[config.mk]
export PLATFORM = ihp-sg13g2
export DESIGN_NAME = rca_serial_nb_flat
export DESIGN_NICKNAME = d
export VERILOG_FILES = /design/src/rtl/rca_pkg.sv /design/src/rtl/rca_serial_nb_if.sv /design/src/rtl/rca_slice.sv /design/src/rtl/rca_serial_nb.sv /design/src/flat_wrapper.sv
export SDC_FILE = /design/constraint.sdc
export NUM_CORES = 1
export LEC_CHECK = 0
export BUFFER_PORTS_ARGS = -buffer_cell sg13g2_buf_2
export CORE_UTILIZATION = 59
export DETAILED_ROUTE_END_ITERATION = 7
export HOLD_SLACK_MARGIN = 0.03
export PLACE_DENSITY = 0.83
export SETUP_SLACK_MARGIN = 0.02
export SYNTH_ARGS = -nofsm -noshare
export SYNTH_HDL_FRONTEND = slang
export SYNTH_SLANG_ARGS = --single-unit
[constraint.sdc]
create_clock -name clk -period 4.1 [get_ports clk]
set_input_delay 0.82 -clock clk [delete_from_list [all_inputs] [get_ports clk]]
set_output_delay 0.82 -clock clk [all_outputs]
set_load 0.005 [all_outputs]
[src/rtl/rca_pkg.sv]
// Shared types and sizing helpers for the slice-serial ripple-carry adder.
package rca_pkg;

  typedef enum logic {
    IDLE = 1'b0,
    RUN  = 1'b1
  } state_t;

  function automatic int nslices(input int n, input int slice);
    return n / slice;
  endfunction

  // Index counter needs at least one bit even when a single slice covers the word.
  function automatic int idx_width(input int nsl);
    return (nsl > 1) ? $clog2(nsl) : 1;
  endfunction

endpackage

[src/rtl/rca_serial_nb_if.sv]
// Request/response bundle for rca_serial_nb; the sub line exists only when SUB_EN is defined.
interface rca_serial_nb_if #(
  parameter int N = 16
);

  // start is taken on a rising clk edge only while busy is low; operands travel with it.
  // busy covers the whole operation, and done pulses for one cycle once sum/co/ovf are valid.
  logic         start;
  logic [N-1:0] a;
  logic [N-1:0] b;
  logic         cin;
`ifdef SUB_EN
  logic         sub;
`endif
  logic         busy;
  logic         done;
  logic [N-1:0] sum;
  logic         co;
  logic         ovf;

`ifdef SUB_EN
  modport master (output start, a, b, cin, sub, input busy, done, sum, co, ovf);
  modport slave  (input start, a, b, cin, sub, output busy, done, sum, co, ovf);
`else
  modport master (output start, a, b, cin, input busy, done, sum, co, ovf);
  modport slave  (input start, a, b, cin, output busy, done, sum, co, ovf);
`endif

endinterface

[src/rtl/rca_slice.sv]
// Combinational SLICE-bit ripple-carry adder: {co, sum} = a + b + cin.
module rca_slice #(
  parameter int SLICE = 4
) (
  input  logic [SLICE-1:0] a,
  input  logic [SLICE-1:0] b,
  input  logic             cin,
  output logic [SLICE-1:0] sum,
  output logic             co
);

  logic [SLICE:0] c;

  assign c[0] = cin;

  for (genvar i = 0; i < SLICE; i++) begin : g_bit
    assign sum[i]   = a[i] ^ b[i] ^ c[i];
    assign c[i + 1] = (a[i] & b[i]) | (c[i] & (a[i] ^ b[i]));
  end

  assign co = c[SLICE];

endmodule

[src/rtl/rca_serial_nb.sv]
// Multi-cycle N-bit adder processing SLICE bits per clock through one shared rca_slice.
// Optional subtract mode is enabled by defining SUB_EN.
module rca_serial_nb
  import rca_pkg::*;
#(
  parameter int N     = 16,
  parameter int SLICE = 4
) (
  input  logic            clk,
  input  logic            reset,
  rca_serial_nb_if.slave  bus,
  output state_t          fsm_state
);

  localparam int             NSL      = nslices(N, SLICE);
  localparam int             IW       = idx_width(NSL);
  localparam logic [IW-1:0]  LAST_IDX = IW'(NSL - 1);

  if ((N % SLICE) != 0 || NSL < 1) begin : g_bad_cfg
    $error("rca_serial_nb: N must be a non-zero multiple of SLICE");
  end

  state_t          state_q, state_d;
  logic [IW-1:0]   idx_q;
  logic [N-1:0]    a_q, b_q, sum_q;
  logic            carry_q, co_q, ovf_q, done_q;

  logic [N-1:0]    b_eff;
  logic            c0;
  logic            accept, last;
  logic [SLICE-1:0] sl_a, sl_b, sl_sum;
  logic            sl_co;

`ifdef SUB_EN
  // Subtraction is A + ~B + 1, so a carry out of 1 means no borrow.
  assign b_eff = bus.sub ? ~bus.b : bus.b;
  assign c0    = bus.sub ? 1'b1   : bus.cin;
`else
  assign b_eff = bus.b;
  assign c0    = bus.cin;
`endif

  always_ff @(posedge clk or posedge reset) begin
    if (reset) state_q <= IDLE;
    else       state_q <= state_d;
  end

  always_comb begin
    state_d = state_q;
    accept  = 1'b0;
    last    = 1'b0;
    case (state_q)
      IDLE: begin
        if (bus.start) begin
          accept  = 1'b1;
          state_d = RUN;
        end
      end
      RUN: begin
        if (idx_q == LAST_IDX) begin
          last    = 1'b1;
          state_d = IDLE;
        end
      end
      default: state_d = IDLE;
    endcase
  end

  always_comb begin
    sl_a = a_q[idx_q * SLICE +: SLICE];
    sl_b = b_q[idx_q * SLICE +: SLICE];
  end

  rca_slice #(.SLICE(SLICE)) u_slice (
    .a   (sl_a),
    .b   (sl_b),
    .cin (carry_q),
    .sum (sl_sum),
    .co  (sl_co)
  );

  // Upper sum slices keep the previous result until this op reaches them.
  always_ff @(posedge clk or posedge reset) begin
    if (reset) begin
      idx_q   <= '0;
      a_q     <= '0;
      b_q     <= '0;
      sum_q   <= '0;
      carry_q <= 1'b0;
      co_q    <= 1'b0;
      ovf_q   <= 1'b0;
      done_q  <= 1'b0;
    end else begin
      done_q <= last;
      if (accept) begin
        a_q     <= bus.a;
        b_q     <= b_eff;
        carry_q <= c0;
        idx_q   <= '0;
      end else if (state_q == RUN) begin
        sum_q[idx_q * SLICE +: SLICE] <= sl_sum;
        carry_q <= sl_co;
        if (last) begin
          idx_q <= '0;
          co_q  <= sl_co;
          // The top slice is in flight, so its MSB is the result sign bit.
          ovf_q <= (a_q[N-1] == b_q[N-1]) && (sl_sum[SLICE-1] != a_q[N-1]);
        end else begin
          idx_q <= idx_q + 1'b1;
        end
      end
    end
  end

  assign bus.busy  = (state_q == RUN);
  assign bus.done  = done_q;
  assign bus.sum   = sum_q;
  assign bus.co    = co_q;
  assign bus.ovf   = ovf_q;
  assign fsm_state = state_q;

endmodule

[src/flat_wrapper.sv]
// flat-port wrapper written by rule: the top's interface ports become plain ports
module rca_serial_nb_flat import rca_pkg::*;
#(
  parameter int N     = 16,
  parameter int SLICE = 4
)
  (clk, reset, fsm_state, bus_start, bus_a, bus_b, bus_cin, bus_busy, bus_done, bus_sum, bus_co, bus_ovf);
  rca_serial_nb_if #(.N(N)) bus_i ();
  input  logic clk;
  input  logic reset;
  output state_t fsm_state;
  input wire logic [$bits(bus_i.start)-1:0] bus_start;
  input wire logic [$bits(bus_i.a)-1:0] bus_a;
  input wire logic [$bits(bus_i.b)-1:0] bus_b;
  input wire logic [$bits(bus_i.cin)-1:0] bus_cin;
  output wire logic [$bits(bus_i.busy)-1:0] bus_busy;
  output wire logic [$bits(bus_i.done)-1:0] bus_done;
  output wire logic [$bits(bus_i.sum)-1:0] bus_sum;
  output wire logic [$bits(bus_i.co)-1:0] bus_co;
  output wire logic [$bits(bus_i.ovf)-1:0] bus_ovf;
  assign bus_i.start = bus_start;
  assign bus_i.a = bus_a;
  assign bus_i.b = bus_b;
  assign bus_i.cin = bus_cin;
  assign bus_busy = bus_i.busy;
  assign bus_done = bus_i.done;
  assign bus_sum = bus_i.sum;
  assign bus_co = bus_i.co;
  assign bus_ovf = bus_i.ovf;
  rca_serial_nb #(.N(N), .SLICE(SLICE)) u_core (.clk(clk), .reset(reset), .bus(bus_i), .fsm_state(fsm_state));
endmodule
; After elaboration in Yosys (flattened, before gate mapping)
; Index checks and enable logic that the tools add are counted.
[word_totals]
inputBits = 36
reg_bits = 55
output_inout_bits = 21
[classes]
n_eq_ne = 3
add_sub_neg = 2
bitwise = 22
muxes = 12
reduce_logical = 4
shifts = 4
[ops]
columns = operator, count
row1 = $neg 4->34, 1
row2 = $shift 4x34->16 const A, 1
row3 = $shiftx 4x34->16, 1
row4 = $shiftx 16x5->4, 2
row5 = $bwmux 16, 1
row6 = $and 1x1->1, 8
row7 = $xor 1x1->1, 8
row8 = $mux 1, 7
row9 = $mux 2, 3
row10 = $or 1x1->1, 4
row11 = $reduce_and 3->1, 1
row12 = $add 2x1->2 const B, 1
row13 = $eq 2x2->1 const B, 1
row14 = $not 1->1, 2
row15 = $pmux 1 s2, 1
row16 = $reduce_and 2->1, 1
row17 = $reduce_bool 2->1, 1
row18 = $eq 1x1->1, 1
row19 = $logic_and 1x1->1, 1
row20 = $ne 1x1->1, 1

; Depth between registers and ports, before layout
; Gate-level depths: netlist of run 1.
[logic_depth]
word_depth = 12
depth_mapped = 8

; Cells and area by module
; Synthesis of run 1 repeated with hierarchy kept, for this count alone.
[hier_totals]
hier_cells = 169
hier_area_um2 = 4501.5
[modules_own_cells]
columns = module, seq_area_each_um2, area_per_inst_um2, instances, cells_each
row1 = rca_serial_nb, 2694.4, 4260.2, 1, 147
row2 = rca_slice, 0.0, 241.3, 1, 22

; Least setup slack after synthesis of run 1
; No wires, ideal clock.
[synth_timing]
path_kind = input to register
startpoint = input port bus_start
endpoint = register u_core.b_q[15]
path_slack_ps = 2671
t_arrival_ps = 1307
t_required_ps = 3978
stages = 3
cell_sequence = nand2_1 buf_1 mux2_1
[synth_between]
elab_chain_cells = 2
[synth_lines]
columns = item, line
row1 = from (decl), flat_wrapper.sv:12  ; input wire logic [$bits(bus_i.start)-1:0] bus_start;
row2 = $mux 1, rca_serial_nb.sv:54  ; if (bus.start) begin
row3 = $mux 1, rca_serial_nb.sv:52  ; case (state_q)
row4 = to (signal assigned), rca_serial_nb.sv:87  ; b_q <= '0;
row5 = to (signal assigned), rca_serial_nb.sv:97  ; b_q <= b_eff;
row6 = to (decl), rca_serial_nb.sv:25  ; logic [N-1:0] a_q, b_q, sum_q;
; Every way passes these cells.
; A chain may end at the register's enable or synchronous reset.

; Final worst setup path of run 1
[layout_timing]
startpoint = register u_core.idx_q[0]
endpoint = register u_core.sum_q[3] (netlist: u_core.bus.sum[3])
[layout_between]
elab_chain_cells = 11
elab_cells_between_ends = 23
classes_between = add/sub: 1 / shift: 4 / mux: 1 / bitwise: 17
[layout_lines]
columns = item, line
row1 = from (decl), rca_serial_nb.sv:24  ; logic [IW-1:0] idx_q;
row2 = from (signal assigned), rca_serial_nb.sv:109  ; idx_q <= idx_q + 1'b1;
row3 = $shiftx 16x5->4 (on tied branches), "rca_serial_nb.sv:70, rca_serial_nb.sv:71"
row4 = $xor 1x1->1, "rca_slice.sv:17, rca_slice.sv:18"
row5 = $and 1x1->1, rca_slice.sv:18  ; assign c[i + 1] = (a[i] & b[i]) | (c[i] & (a[i] ^ b[i]));
row6 = $or 1x1->1, rca_slice.sv:18
row7 = $and 1x1->1, rca_slice.sv:18
row8 = $or 1x1->1, rca_slice.sv:18
row9 = $and 1x1->1, rca_slice.sv:18
row10 = $or 1x1->1, rca_slice.sv:18
row11 = $xor 1x1->1, rca_slice.sv:17  ; assign sum[i] = a[i] ^ b[i] ^ c[i];
row12 = $shiftx 4x34->16, rca_serial_nb.sv:101  ; sum_q[idx_q * SLICE +: SLICE] <= sl_sum;
row13 = $bwmux 16 (*), rca_serial_nb.sv:101
row14 = "to (signal, indexed assignment)", rca_serial_nb.sv:101
row15 = to (decl), rca_serial_nb.sv:25
; Every way passes the cells marked *; elsewhere a longest branch is shown, timed or not.

==> results of run 1 <==
-- cell families after synthesis --
kind of cell,Yosys count,synth area share
AO/OA/AOI/OAI,16,0.0353
XOR/XNOR,7,0.0220
flip-flops,55,0.582
buffers and inverters,19,0.0412
multiplexers,58,0.266
AND/OR/NAND/NOR,27,0.0533
-- synthesized netlist by cell type, drive strengths merged --
cell type,count
a21oi,4
a21o,3
dfrbpq,55
nand2,9
or2,3
nand3,2
nand2b,1
and2,1
xnor2,7
mux4,9
or4,1
nor3,2
a22oi,1
a221oi,1
nor2,5
inv,11
mux2,49
nor4,2
o21ai,7
buf,8
and3,1
-- final cells by class --
cell class	instances	area (um^2)	area share
Clock buffer	9	131	0.0248
Timing Repair Buffer	73	631	0.120
Clock inverter	1	5.44	0.00103
Inverter	11	59.9	0.0114
Sequential cell	55	2690	0.512
Multi-Input combinational cell	108	1740	0.331
-- per-layer routing --
layer | GRT usage | part of all wire | vias to the layer above
Metal1 | - | - | 850
Metal2 | 0.170 | 0.54 | 653
Metal3 | 0.108 | 0.45 | 8
Metal4 | 0 | 0.0065 | 0
Metal5 | 0 | 0 | -
-- state kept, by name (all words and copies together) (netlist names) --
register         count
u_core.bus.ovf       1
u_core.carry_q       1
u_core.bus.done      1
u_core.b_q          16
u_core.bus.co        1
u_core.a_q          16
u_core.bus.busy      1
u_core.idx_q         2
u_core.bus.sum      16
-- metrics by stage --
stage / utilization / std cells
after global placement: 0.672 / 247
after detailed placement: 0.672 / 247
after floorplan: - / 182
after CTS: 0.689 / 257
final: 0.689 / 257
after global routing: 0.689 / 257
-- placed cells by master (no fill, tap or decap), types with 2 or more instances in the layout --
master,netlist,routed
a21o_1,3,3
a21oi_1,4,4
buf_1,4,17
buf_2,1,56
buf_4,0,9
dfrbpq_1,55,55
inv_1,11,12
mux2_1,49,49
mux4_1,9,9
nand2_1,9,9
nand3_1,2,2
nor2_1,4,4
nor3_1,2,2
o21ai_1,7,7
or2_1,3,3
xnor2_1,7,7
-- worst min-delay path by stage --
stage | end | from | depth (start not counted)
after floorplan | u_core.bus.co$_DFFE_PP0P_ | u_core.bus.co$_DFFE_PP0P_ | 2
after global placement | u_core.bus.co$_DFFE_PP0P_ | u_core.bus.co$_DFFE_PP0P_ | 2
after detailed placement | u_core.bus.co$_DFFE_PP0P_ | u_core.bus.co$_DFFE_PP0P_ | 2
after CTS | u_core.bus.co$_DFFE_PP0P_ | u_core.bus.co$_DFFE_PP0P_ | 2
after global routing | u_core.bus.co$_DFFE_PP0P_ | u_core.bus.co$_DFFE_PP0P_ | 2
final | u_core.bus.co$_DFFE_PP0P_ | u_core.bus.co$_DFFE_PP0P_ | 2
-- critical path, stage by stage (launching register included) --
cell and delay [ns]:
dfrbpq_1 0.30, buf_1 0.26, mux4_1 0.34, o21ai_1 0.23
a21oi_1 0.15, nor4_2 0.25, nor2_2 0.12, mux2_1 0.14
==> impl_metrics.json, run 1 <==
{
  "cts_root_buf": "buf_4",
  "dieWidth_um": 124,
  "placed_area_um2": 5130,
  "post-cts-setup-buffers": 0,
  "skew_ns": 0.00392,
  "r2r_end": "u_core.bus.sum[3]$_DFFE_PP0P_",
  "setup_viol_count_final": 0,
  "drc_errors": 0,
  "crit_path_end_kind": "register",
  "core-area_um2": 7640,
  "numCtsBuffers": 9,
  "ys_seq_area_frac": 0.582,
  "worstSetupStartpointType": "register",
  "slew_violations": 0,
  "fill_cells": 344,
  "hold_class": "register to register",
  "metal2_length_um": 3890,
  "post_drt_wl_per_cell_um": 28.0,
  "synth.cell_area_um2": 4630,
  "critical_path_class": "register to register",
  "tightest_slew_ns": 0.494,
  "grt_usage": 0.0676,
  "r2r-start": "u_core.idx_q[0]$_DFFE_PP0P_",
  "clk_pin_slew_ns": 0.05,
  "hpwl_um": 5800,
  "fin_ws_ns": 2.21,
  "dr.pass1.iters": 4,
  "grt_pass1_wl_um": 11500,
  "cts_hold_buffers": 0,
  "wl_um": 7190,
  "syn_area_per_cell_um2": 25.4,
  "area_delta_synth_final_pct": 13.8,
  "min_period_over_period": 0.462,
  "clkSinkCount": 55,
  "worstPathArrival_ns": 2.01,
  "cts_tree": "built",
  "grt_pass1_vias": 1760,
  "die_h_um": 124,
  "drv_cap": 0,
  "fp-row-count": 23,
  "ys_top_cells_by_area": "dfrbpq_1 (58%), mux2_1 (19%), mux4_1 (7.4%)",
  "ys_types": 26,
  "r2r_cells": 7,
  "rsz0062_at_grt": "false",
  "pre_cts_ws_ns": 2.16,
  "dr_wl_metal3_um": 3250,
  "grt_overflow": 0,
  "timing.final.crit_period_ns": 1.89,
  "status": "finished, final reports clean",
  "clkLatencyLatePin_ns": 0.24,
  "startpoint": "u_core.idx_q[0]$_DFFE_PP0P_",
  "nNetsFinal": 294,
  "timing.hold.ws_ns": 0.295,
  "setup-tns-final_ns": 0,
  "via_per_inst": 5.88,
  "crit_end": "u_core.bus.sum[3]$_DFFE_PP0P_",
  "max_clock_freq_mhz": 528,
  "path_max_fanout": 8,
  "initial_utilization": 0.606,
  "relSlewSlack": 0.803,
  "yosys_warnings": 1,
  "drv_fanout": 0,
  "layout-drive-gt1-share": 0.261,
  "cts_resized": 0,
  "grt_max_degree": 9,
  "htree_num_levels": 3,
  "ioPinCount": 57,
  "dr.first_iter.drc_count": 63,
  "hold_viol_final": 0,
  "required_ns": 4.22,
  "netlist_instances": 182,
  "ys_seq_elements": 55,
  "r2r_slack_ns": 2.21,
  "antenna_found_initial": 0,
  "design_area_um2": 5270,
  "place_congestion": 0.527,
  "die-area_um2": 15300,
  "cts.path.max_buffers": 2,
  "synth_top_area_cell": "dfrbpq_1",
  "tapCellCount": 0,
  "ant_nets": 0,
  "metal4RoutedLength_um": 47,
  "synth_top_area_frac": 0.582,
  "vias": 1511,
  "antenna_cells": 0,
  "io_buffers": 56,
  "synth.net_count": 218
}
Power of run 1 is not shown: default switching activity piles up to over one toggle a cycle in this logic, so the estimate is an artifact.
==> run 2: changes to the inputs <==
--- a/config.mk
+++ b/config.mk
@@ -6,10 +6,10 @@
 export NUM_CORES = 1
 export LEC_CHECK = 0
 export BUFFER_PORTS_ARGS = -buffer_cell sg13g2_buf_2
-export CORE_UTILIZATION = 59
+export CORE_UTILIZATION = 49
 export DETAILED_ROUTE_END_ITERATION = 7
 export HOLD_SLACK_MARGIN = 0.03
-export PLACE_DENSITY = 0.83
+export PLACE_DENSITY = 0.73
 export SETUP_SLACK_MARGIN = 0.02
 export SYNTH_ARGS = -nofsm -noshare
 export SYNTH_HDL_FRONTEND = slang
==> constraint.sdc (replaced) <==
create_clock -name clk -period 1.7 [get_ports clk]
set_input_delay 0.34 -clock clk [delete_from_list [all_inputs] [get_ports clk]]
set_output_delay 0.34 -clock clk [all_outputs]
set_load 0.005 [all_outputs]
==> run 2 against run 1 <==
  * Non-clock buffer count rose by 5
  * Sequential cell count did not move
  * Critical path type unchanged
  * Clock skew increased by 0.0022 ns
  * Critical path depth is 1 lower
  * Critical endpoint is now u_core.bus.sum[11]$_DFFE_PP0P_
  * Global-route usage down 0.71 points
  * Sequential share of layout area shrank 0.37 points
  * Fmax grew 23%
  * Via count up 3.8%
  * Final cell count increased by 1.9%
  * Core utilization decreased by 11 points
==> impl_metrics.json, run 2 (same netlist as run 1, synthesis figures left out) <==
{
  "worstHoldStart": "u_core.bus.co$_DFFE_PP0P_",
  "cts_tree": "built",
  "r2r_end": "u_core.bus.sum[11]$_DFFE_PP0P_",
  "fin_ws_ns": 0.160,
  "hold_viol_final": 0,
  "antenna_cells": 0,
  "layout-drive-gt1-share": 0.267,
  "fp-row-count": 25,
  "design_area_um2": 5310,
  "final_core_util": 0.582,
  "worstPathArrival_ns": 1.66,
  "min_period_over_period": 0.906,
  "grt_usage": 0.0605,
  "dr_wl_metal3_um": 3420,
  "wl_um": 7360,
  "required_ns": 1.82,
  "initial_utilization": 0.508,
  "path_max_fanout": 5,
  "r2r_cells": 6,
  "clkSinkCount": 55,
  "metal2_length_um": 3790,
  "drv_fanout": 0,
  "critical_path_class": "register to register",
  "antenna_found_initial": 0,
  "placed_area_um2": 5170,
  "post_drt_wl_per_cell_um": 28.1,
  "numCtsBuffers": 9,
  "skew_ns": 0.00607,
  "ant_nets": 0,
  "post-cts-setup-buffers": 0,
  "pre_cts_ws_ns": 0.0191,
  "cts_root_buf": "buf_4",
  "tightest_slew_ns": 0.416,
  "die-area_um2": 17500,
  "metal4RoutedLength_um": 153,
  "area_delta_synth_final_pct": 14.7,
  "hold_class": "register to register",
  "setup-tns-final_ns": 0,
  "grt_pass1_vias": 1766,
  "grt_overflow": 0,
  "place_congestion": 0.528,
  "ioPinCount": 57,
  "dieWidth_um": 132,
  "worstSetupStartpointType": "register",
  "hold_path_end": "u_core.bus.co$_DFFE_PP0P_",
  "slew_violations": 0,
  "clk_pin_slew_ns": 0.05,
  "setup_viol_count_final": 0,
  "tapCellCount": 0,
  "dr.first_iter.drc_count": 99,
  "status": "finished, final reports clean",
  "drc_errors": 0,
  "final_common_cell": "buf_2",
  "r2r-start": "u_core.idx_q[0]$_DFFE_PP0P_",
  "timing.final.crit_period_ns": 1.54,
  "cts.path.max_buffers": 2,
  "rsz0062_at_grt": "false",
  "final_cell_mix": "buf_2 (58), dfrbpq_1 (54), mux2_1 (49)",
  "grt_pass1_wl_um": 11400,
  "hpwl_um": 5850,
  "drv_cap": 0,
  "crit_path_end_kind": "register",
  "nNetsFinal": 299,
  "htree_num_levels": 3,
  "hold_path_depth": 2,
  "clkLatencyLatePin_ns": 0.24,
  "via_per_inst": 5.99,
  "grt_max_degree": 9,
  "r2r_slack_ns": 0.16,
  "die_h_um": 132,
  "core-area_um2": 9120,
  "max_clock_freq_mhz": 649,
  "io_buffers": 56,
  "vias": 1569,
  "dr.pass1.iters": 4,
  "relSlewSlack": 0.834
}
-- run 2: area by class of cell --
class / count / area (um^2)
Clock inverter: 1 / 5.44
Multi-Input combinational cell: 108 / 1740
Inverter: 11 / 59.9
Fill cell: 479 / 3810
Sequential cell: 55 / 2700
Timing Repair Buffer: 78 / 671
Clock buffer: 9 / 131
-- run 2: timing repair --
item / in CTS / in global routing
pin swaps: 0 / 1
endpoints found under the setup margin: 5 / 9
gates resized for setup: 1 / 1
hold buffers: 0 / 0
-- run 2: worst max-delay path by stage --
| stage | start | to | slack, ns | depth (start not counted) |
|---|---|---|---|---|
| finish | u_core.idx_q[0]$_DFFE_PP0P_ | u_core.bus.sum[11]$_DFFE_PP0P_ | 0.16 | 6 |
| global route | u_core.idx_q[0]$_DFFE_PP0P_ | u_core.bus.sum[6]$_DFFE_PP0P_ | 0.06 | 6 |
| CTS | u_core.idx_q[0]$_DFFE_PP0P_ | u_core.bus.sum[11]$_DFFE_PP0P_ | 0.08 | 6 |
| detailed placement | u_core.idx_q[0]$_DFFE_PP0P_ | u_core.bus.sum[11]$_DFFE_PP0P_ | 0.02 | 7 |
| global placement | u_core.idx_q[0]$_DFFE_PP0P_ | u_core.bus.sum[3]$_DFFE_PP0P_ | 0.07 | 7 |
| floorplan | reset | u_core.a_q[0]$_DFFE_PP0P_ | 0.19 | 1 |
-- run 2: per-layer routing --
layer | GRT usage | up-vias | share of wire
Metal1 | - | 863 | -
Metal2 | 0.144 | 681 | 0.52
Metal3 | 0.103 | 25 | 0.46
Metal4 | 0 | 0 | 0.021
Metal5 | 0 | - | 0
-- run 2: worst max-delay path: stages (launching register included) --
cell and delay [ns]:
dfrbpq_2 0.26, mux4_1 0.31, o21ai_1 0.24, a21oi_1 0.16, nor4_2 0.22, nor2_2 0.11
mux2_1 0.13
-- run 2: metrics by stage --
stage	hold WS, ns	cells
2_1_floorplan	0.270	182
3_3_place_gp	0.277	252
3_5_place_dp	0.280	252
4_1_cts	0.282	262
5_1_grt	0.264	262
6_report	0.289	262
Power of run 2 is left out for the same reason.
==> run 3: changes to the inputs <==
==> constraint.sdc (replaced) <==
create_clock -name clk -period 1.4 [get_ports clk]
set_input_delay 0.28 -clock clk [delete_from_list [all_inputs] [get_ports clk]]
set_output_delay 0.28 -clock clk [all_outputs]
set_load 0.005 [all_outputs]
==> run 3 against run 2 <==
  * Register-to-register slack worse by 0.22 ns
  * Sequential share of layout area fell by 2.2 points
  * Largest cell class unchanged
  * The run now ends with negative setup slack unresolved
  * Global-route usage up 0.22 points
  * Worst setup slack worse by 0.22 ns
  * Final cell count increased by 8.4%
==> impl_metrics.json, run 3 (same netlist as run 1, synthesis figures left out) <==
{
  "status": "finished with violations",
  "violations": "negative setup slack",
  "placed_area_um2": 5320,
  "die_h_um": 132,
  "cts_tree": "built",
  "final_cell_mix": "buf_2 (64), dfrbpq_1 (54), mux2_1 (49)",
  "post_drt_wl_per_cell_um": 26.8,
  "dr.first_iter.drc_count": 86,
  "grt_max_degree": 9,
  "antenna_cells": 0,
  "path_max_fanout": 7,
  "timing.final.crit_period_ns": 1.46,
  "clkLatencyLatePin_ns": 0.24,
  "final_common_cell": "buf_2",
  "drc_errors": 0,
  "min_period_over_period": 1.04,
  "antenna_found_initial": 0,
  "grt_pass1_vias": 1796,
  "cts_root_buf": "buf_4",
  "worstSetupStartpointType": "register",
  "drv_fanout": 0,
  "clk_pin_slew_ns": 0.05,
  "grt_pass1_wl_um": 11900,
  "setup_viol_count_final": 5,
  "fill_cells": 459,
  "wl_um": 7600,
  "crit_path_end_kind": "register",
  "grt_usage": 0.0626,
  "via_per_inst": 5.86,
  "slew_violations": 0,
  "layout-drive-gt1-share": 0.299,
  "clkSinkCount": 55,
  "fp-row-count": 25,
  "max_clock_freq_mhz": 686,
  "ant_nets": 0,
  "die-area_um2": 17500,
  "initial_utilization": 0.508,
  "io_buffers": 56,
  "core-area_um2": 9120,
  "cts.path.max_buffers": 2,
  "vias": 1663,
  "rsz0062_at_grt": "true",
  "place_congestion": 0.525,
  "htree_num_levels": 3,
  "ioPinCount": 57,
  "critical_path_class": "register to register",
  "drv_cap": 0,
  "hold_viol_final": 0,
  "worstPathArrival_ns": 1.58,
  "relSlewSlack": 0.852,
  "numCtsBuffers": 9,
  "hpwl_um": 6020,
  "area_delta_synth_final_pct": 19.9,
  "design_area_um2": 5550,
  "hold_class": "primary input to register",
  "grt_overflow": 0,
  "fin_ws_ns": -0.0568,
  "nNetsFinal": 315,
  "dieWidth_um": 132,
  "required_ns": 1.52,
  "tightest_slew_ns": 0.371,
  "dr.pass1.iters": 4,
  "skew_ns": 0.00367,
  "tapCellCount": 0
}
[run 3: metrics by stage]
stage / setup TNS, ns / setup slack [ns] / util / cells / hold slack (ns)
after floorplan: 0 / 0.0297 / - / 182 / 0.270
after global placement: -0.0387 / -0.0108 / 0.583 / 265 / 0.275
after detailed placement: -0.273 / -0.0597 / 0.583 / 265 / 0.278
after CTS: -0.0965 / -0.0215 / 0.607 / 283 / 0.214
after global routing: -0.740 / -0.122 / 0.609 / 284 / 0.194
final: -0.270 / -0.0568 / 0.609 / 284 / 0.229
[run 3: per-layer routing]
metal	track usage	vias up	wire (um)	part of all wire
Metal1	-	902	-	-
Metal2	0.157	741	4050	0.53
Metal3	0.100	20	3430	0.45
Metal4	0	0	123	0.016
Metal5	0	-	0	0
[run 3: path summary, 6_finish.rpt]
path,slack [ns],startpoint,endpoint,depth (start not counted)
max in group asynchronous,0.76,reset,u_core.a_q[7]$_DFFE_PP0P_,4
setup / recovery,-0.06,u_core.idx_q[0]$_DFFE_PP0P_,u_core.bus.sum[7]$_DFFE_PP0P_,7
hold reg to reg,0.29,u_core.bus.co$_DFFE_PP0P_,u_core.bus.co$_DFFE_PP0P_,2
min in group asynchronous,0.28,reset,u_core.a_q[14]$_DFFE_PP0P_,2
setup reg to reg,-0.06,u_core.idx_q[0]$_DFFE_PP0P_,u_core.bus.sum[7]$_DFFE_PP0P_,7
hold / removal,0.23,bus_a[4],u_core.a_q[4]$_DFFE_PP0P_,2
[run 3: cell type report]
cell class / instances / area (um^2) / area share
Clock buffer: 15 / 174 / 0.0314
Clock inverter: 1 / 5.44 / 0.000981
Inverter: 11 / 61.7 / 0.0111
Multi-Input combinational cell: 108 / 1770 / 0.319
Sequential cell: 55 / 2700 / 0.486
Timing Repair Buffer: 94 / 838 / 0.151
[run 3: timing repair]
| action | in CTS | in global routing |
|---|---|---|
| hold endpoints to repair | 0 | 0 |
| pin swaps | 7 | 4 |
| gates resized for setup | 6 | 1 |
| hold buffers | 0 | 0 |
| setup buffers | 2 | 1 |
| endpoints found under the setup margin | 10 | 15 |
[run 3: worst max-delay path: stages, from the launching register on]
cell and delay [ns]:
dfrbpq_2 0.26, buf_4 0.17, mux4_1 0.18, o21ai_1 0.10, a21o_1 0.14, a221oi_1 0.25
nor2_2 0.11, mux2_1 0.13
Power of run 3 is left out for the same reason.
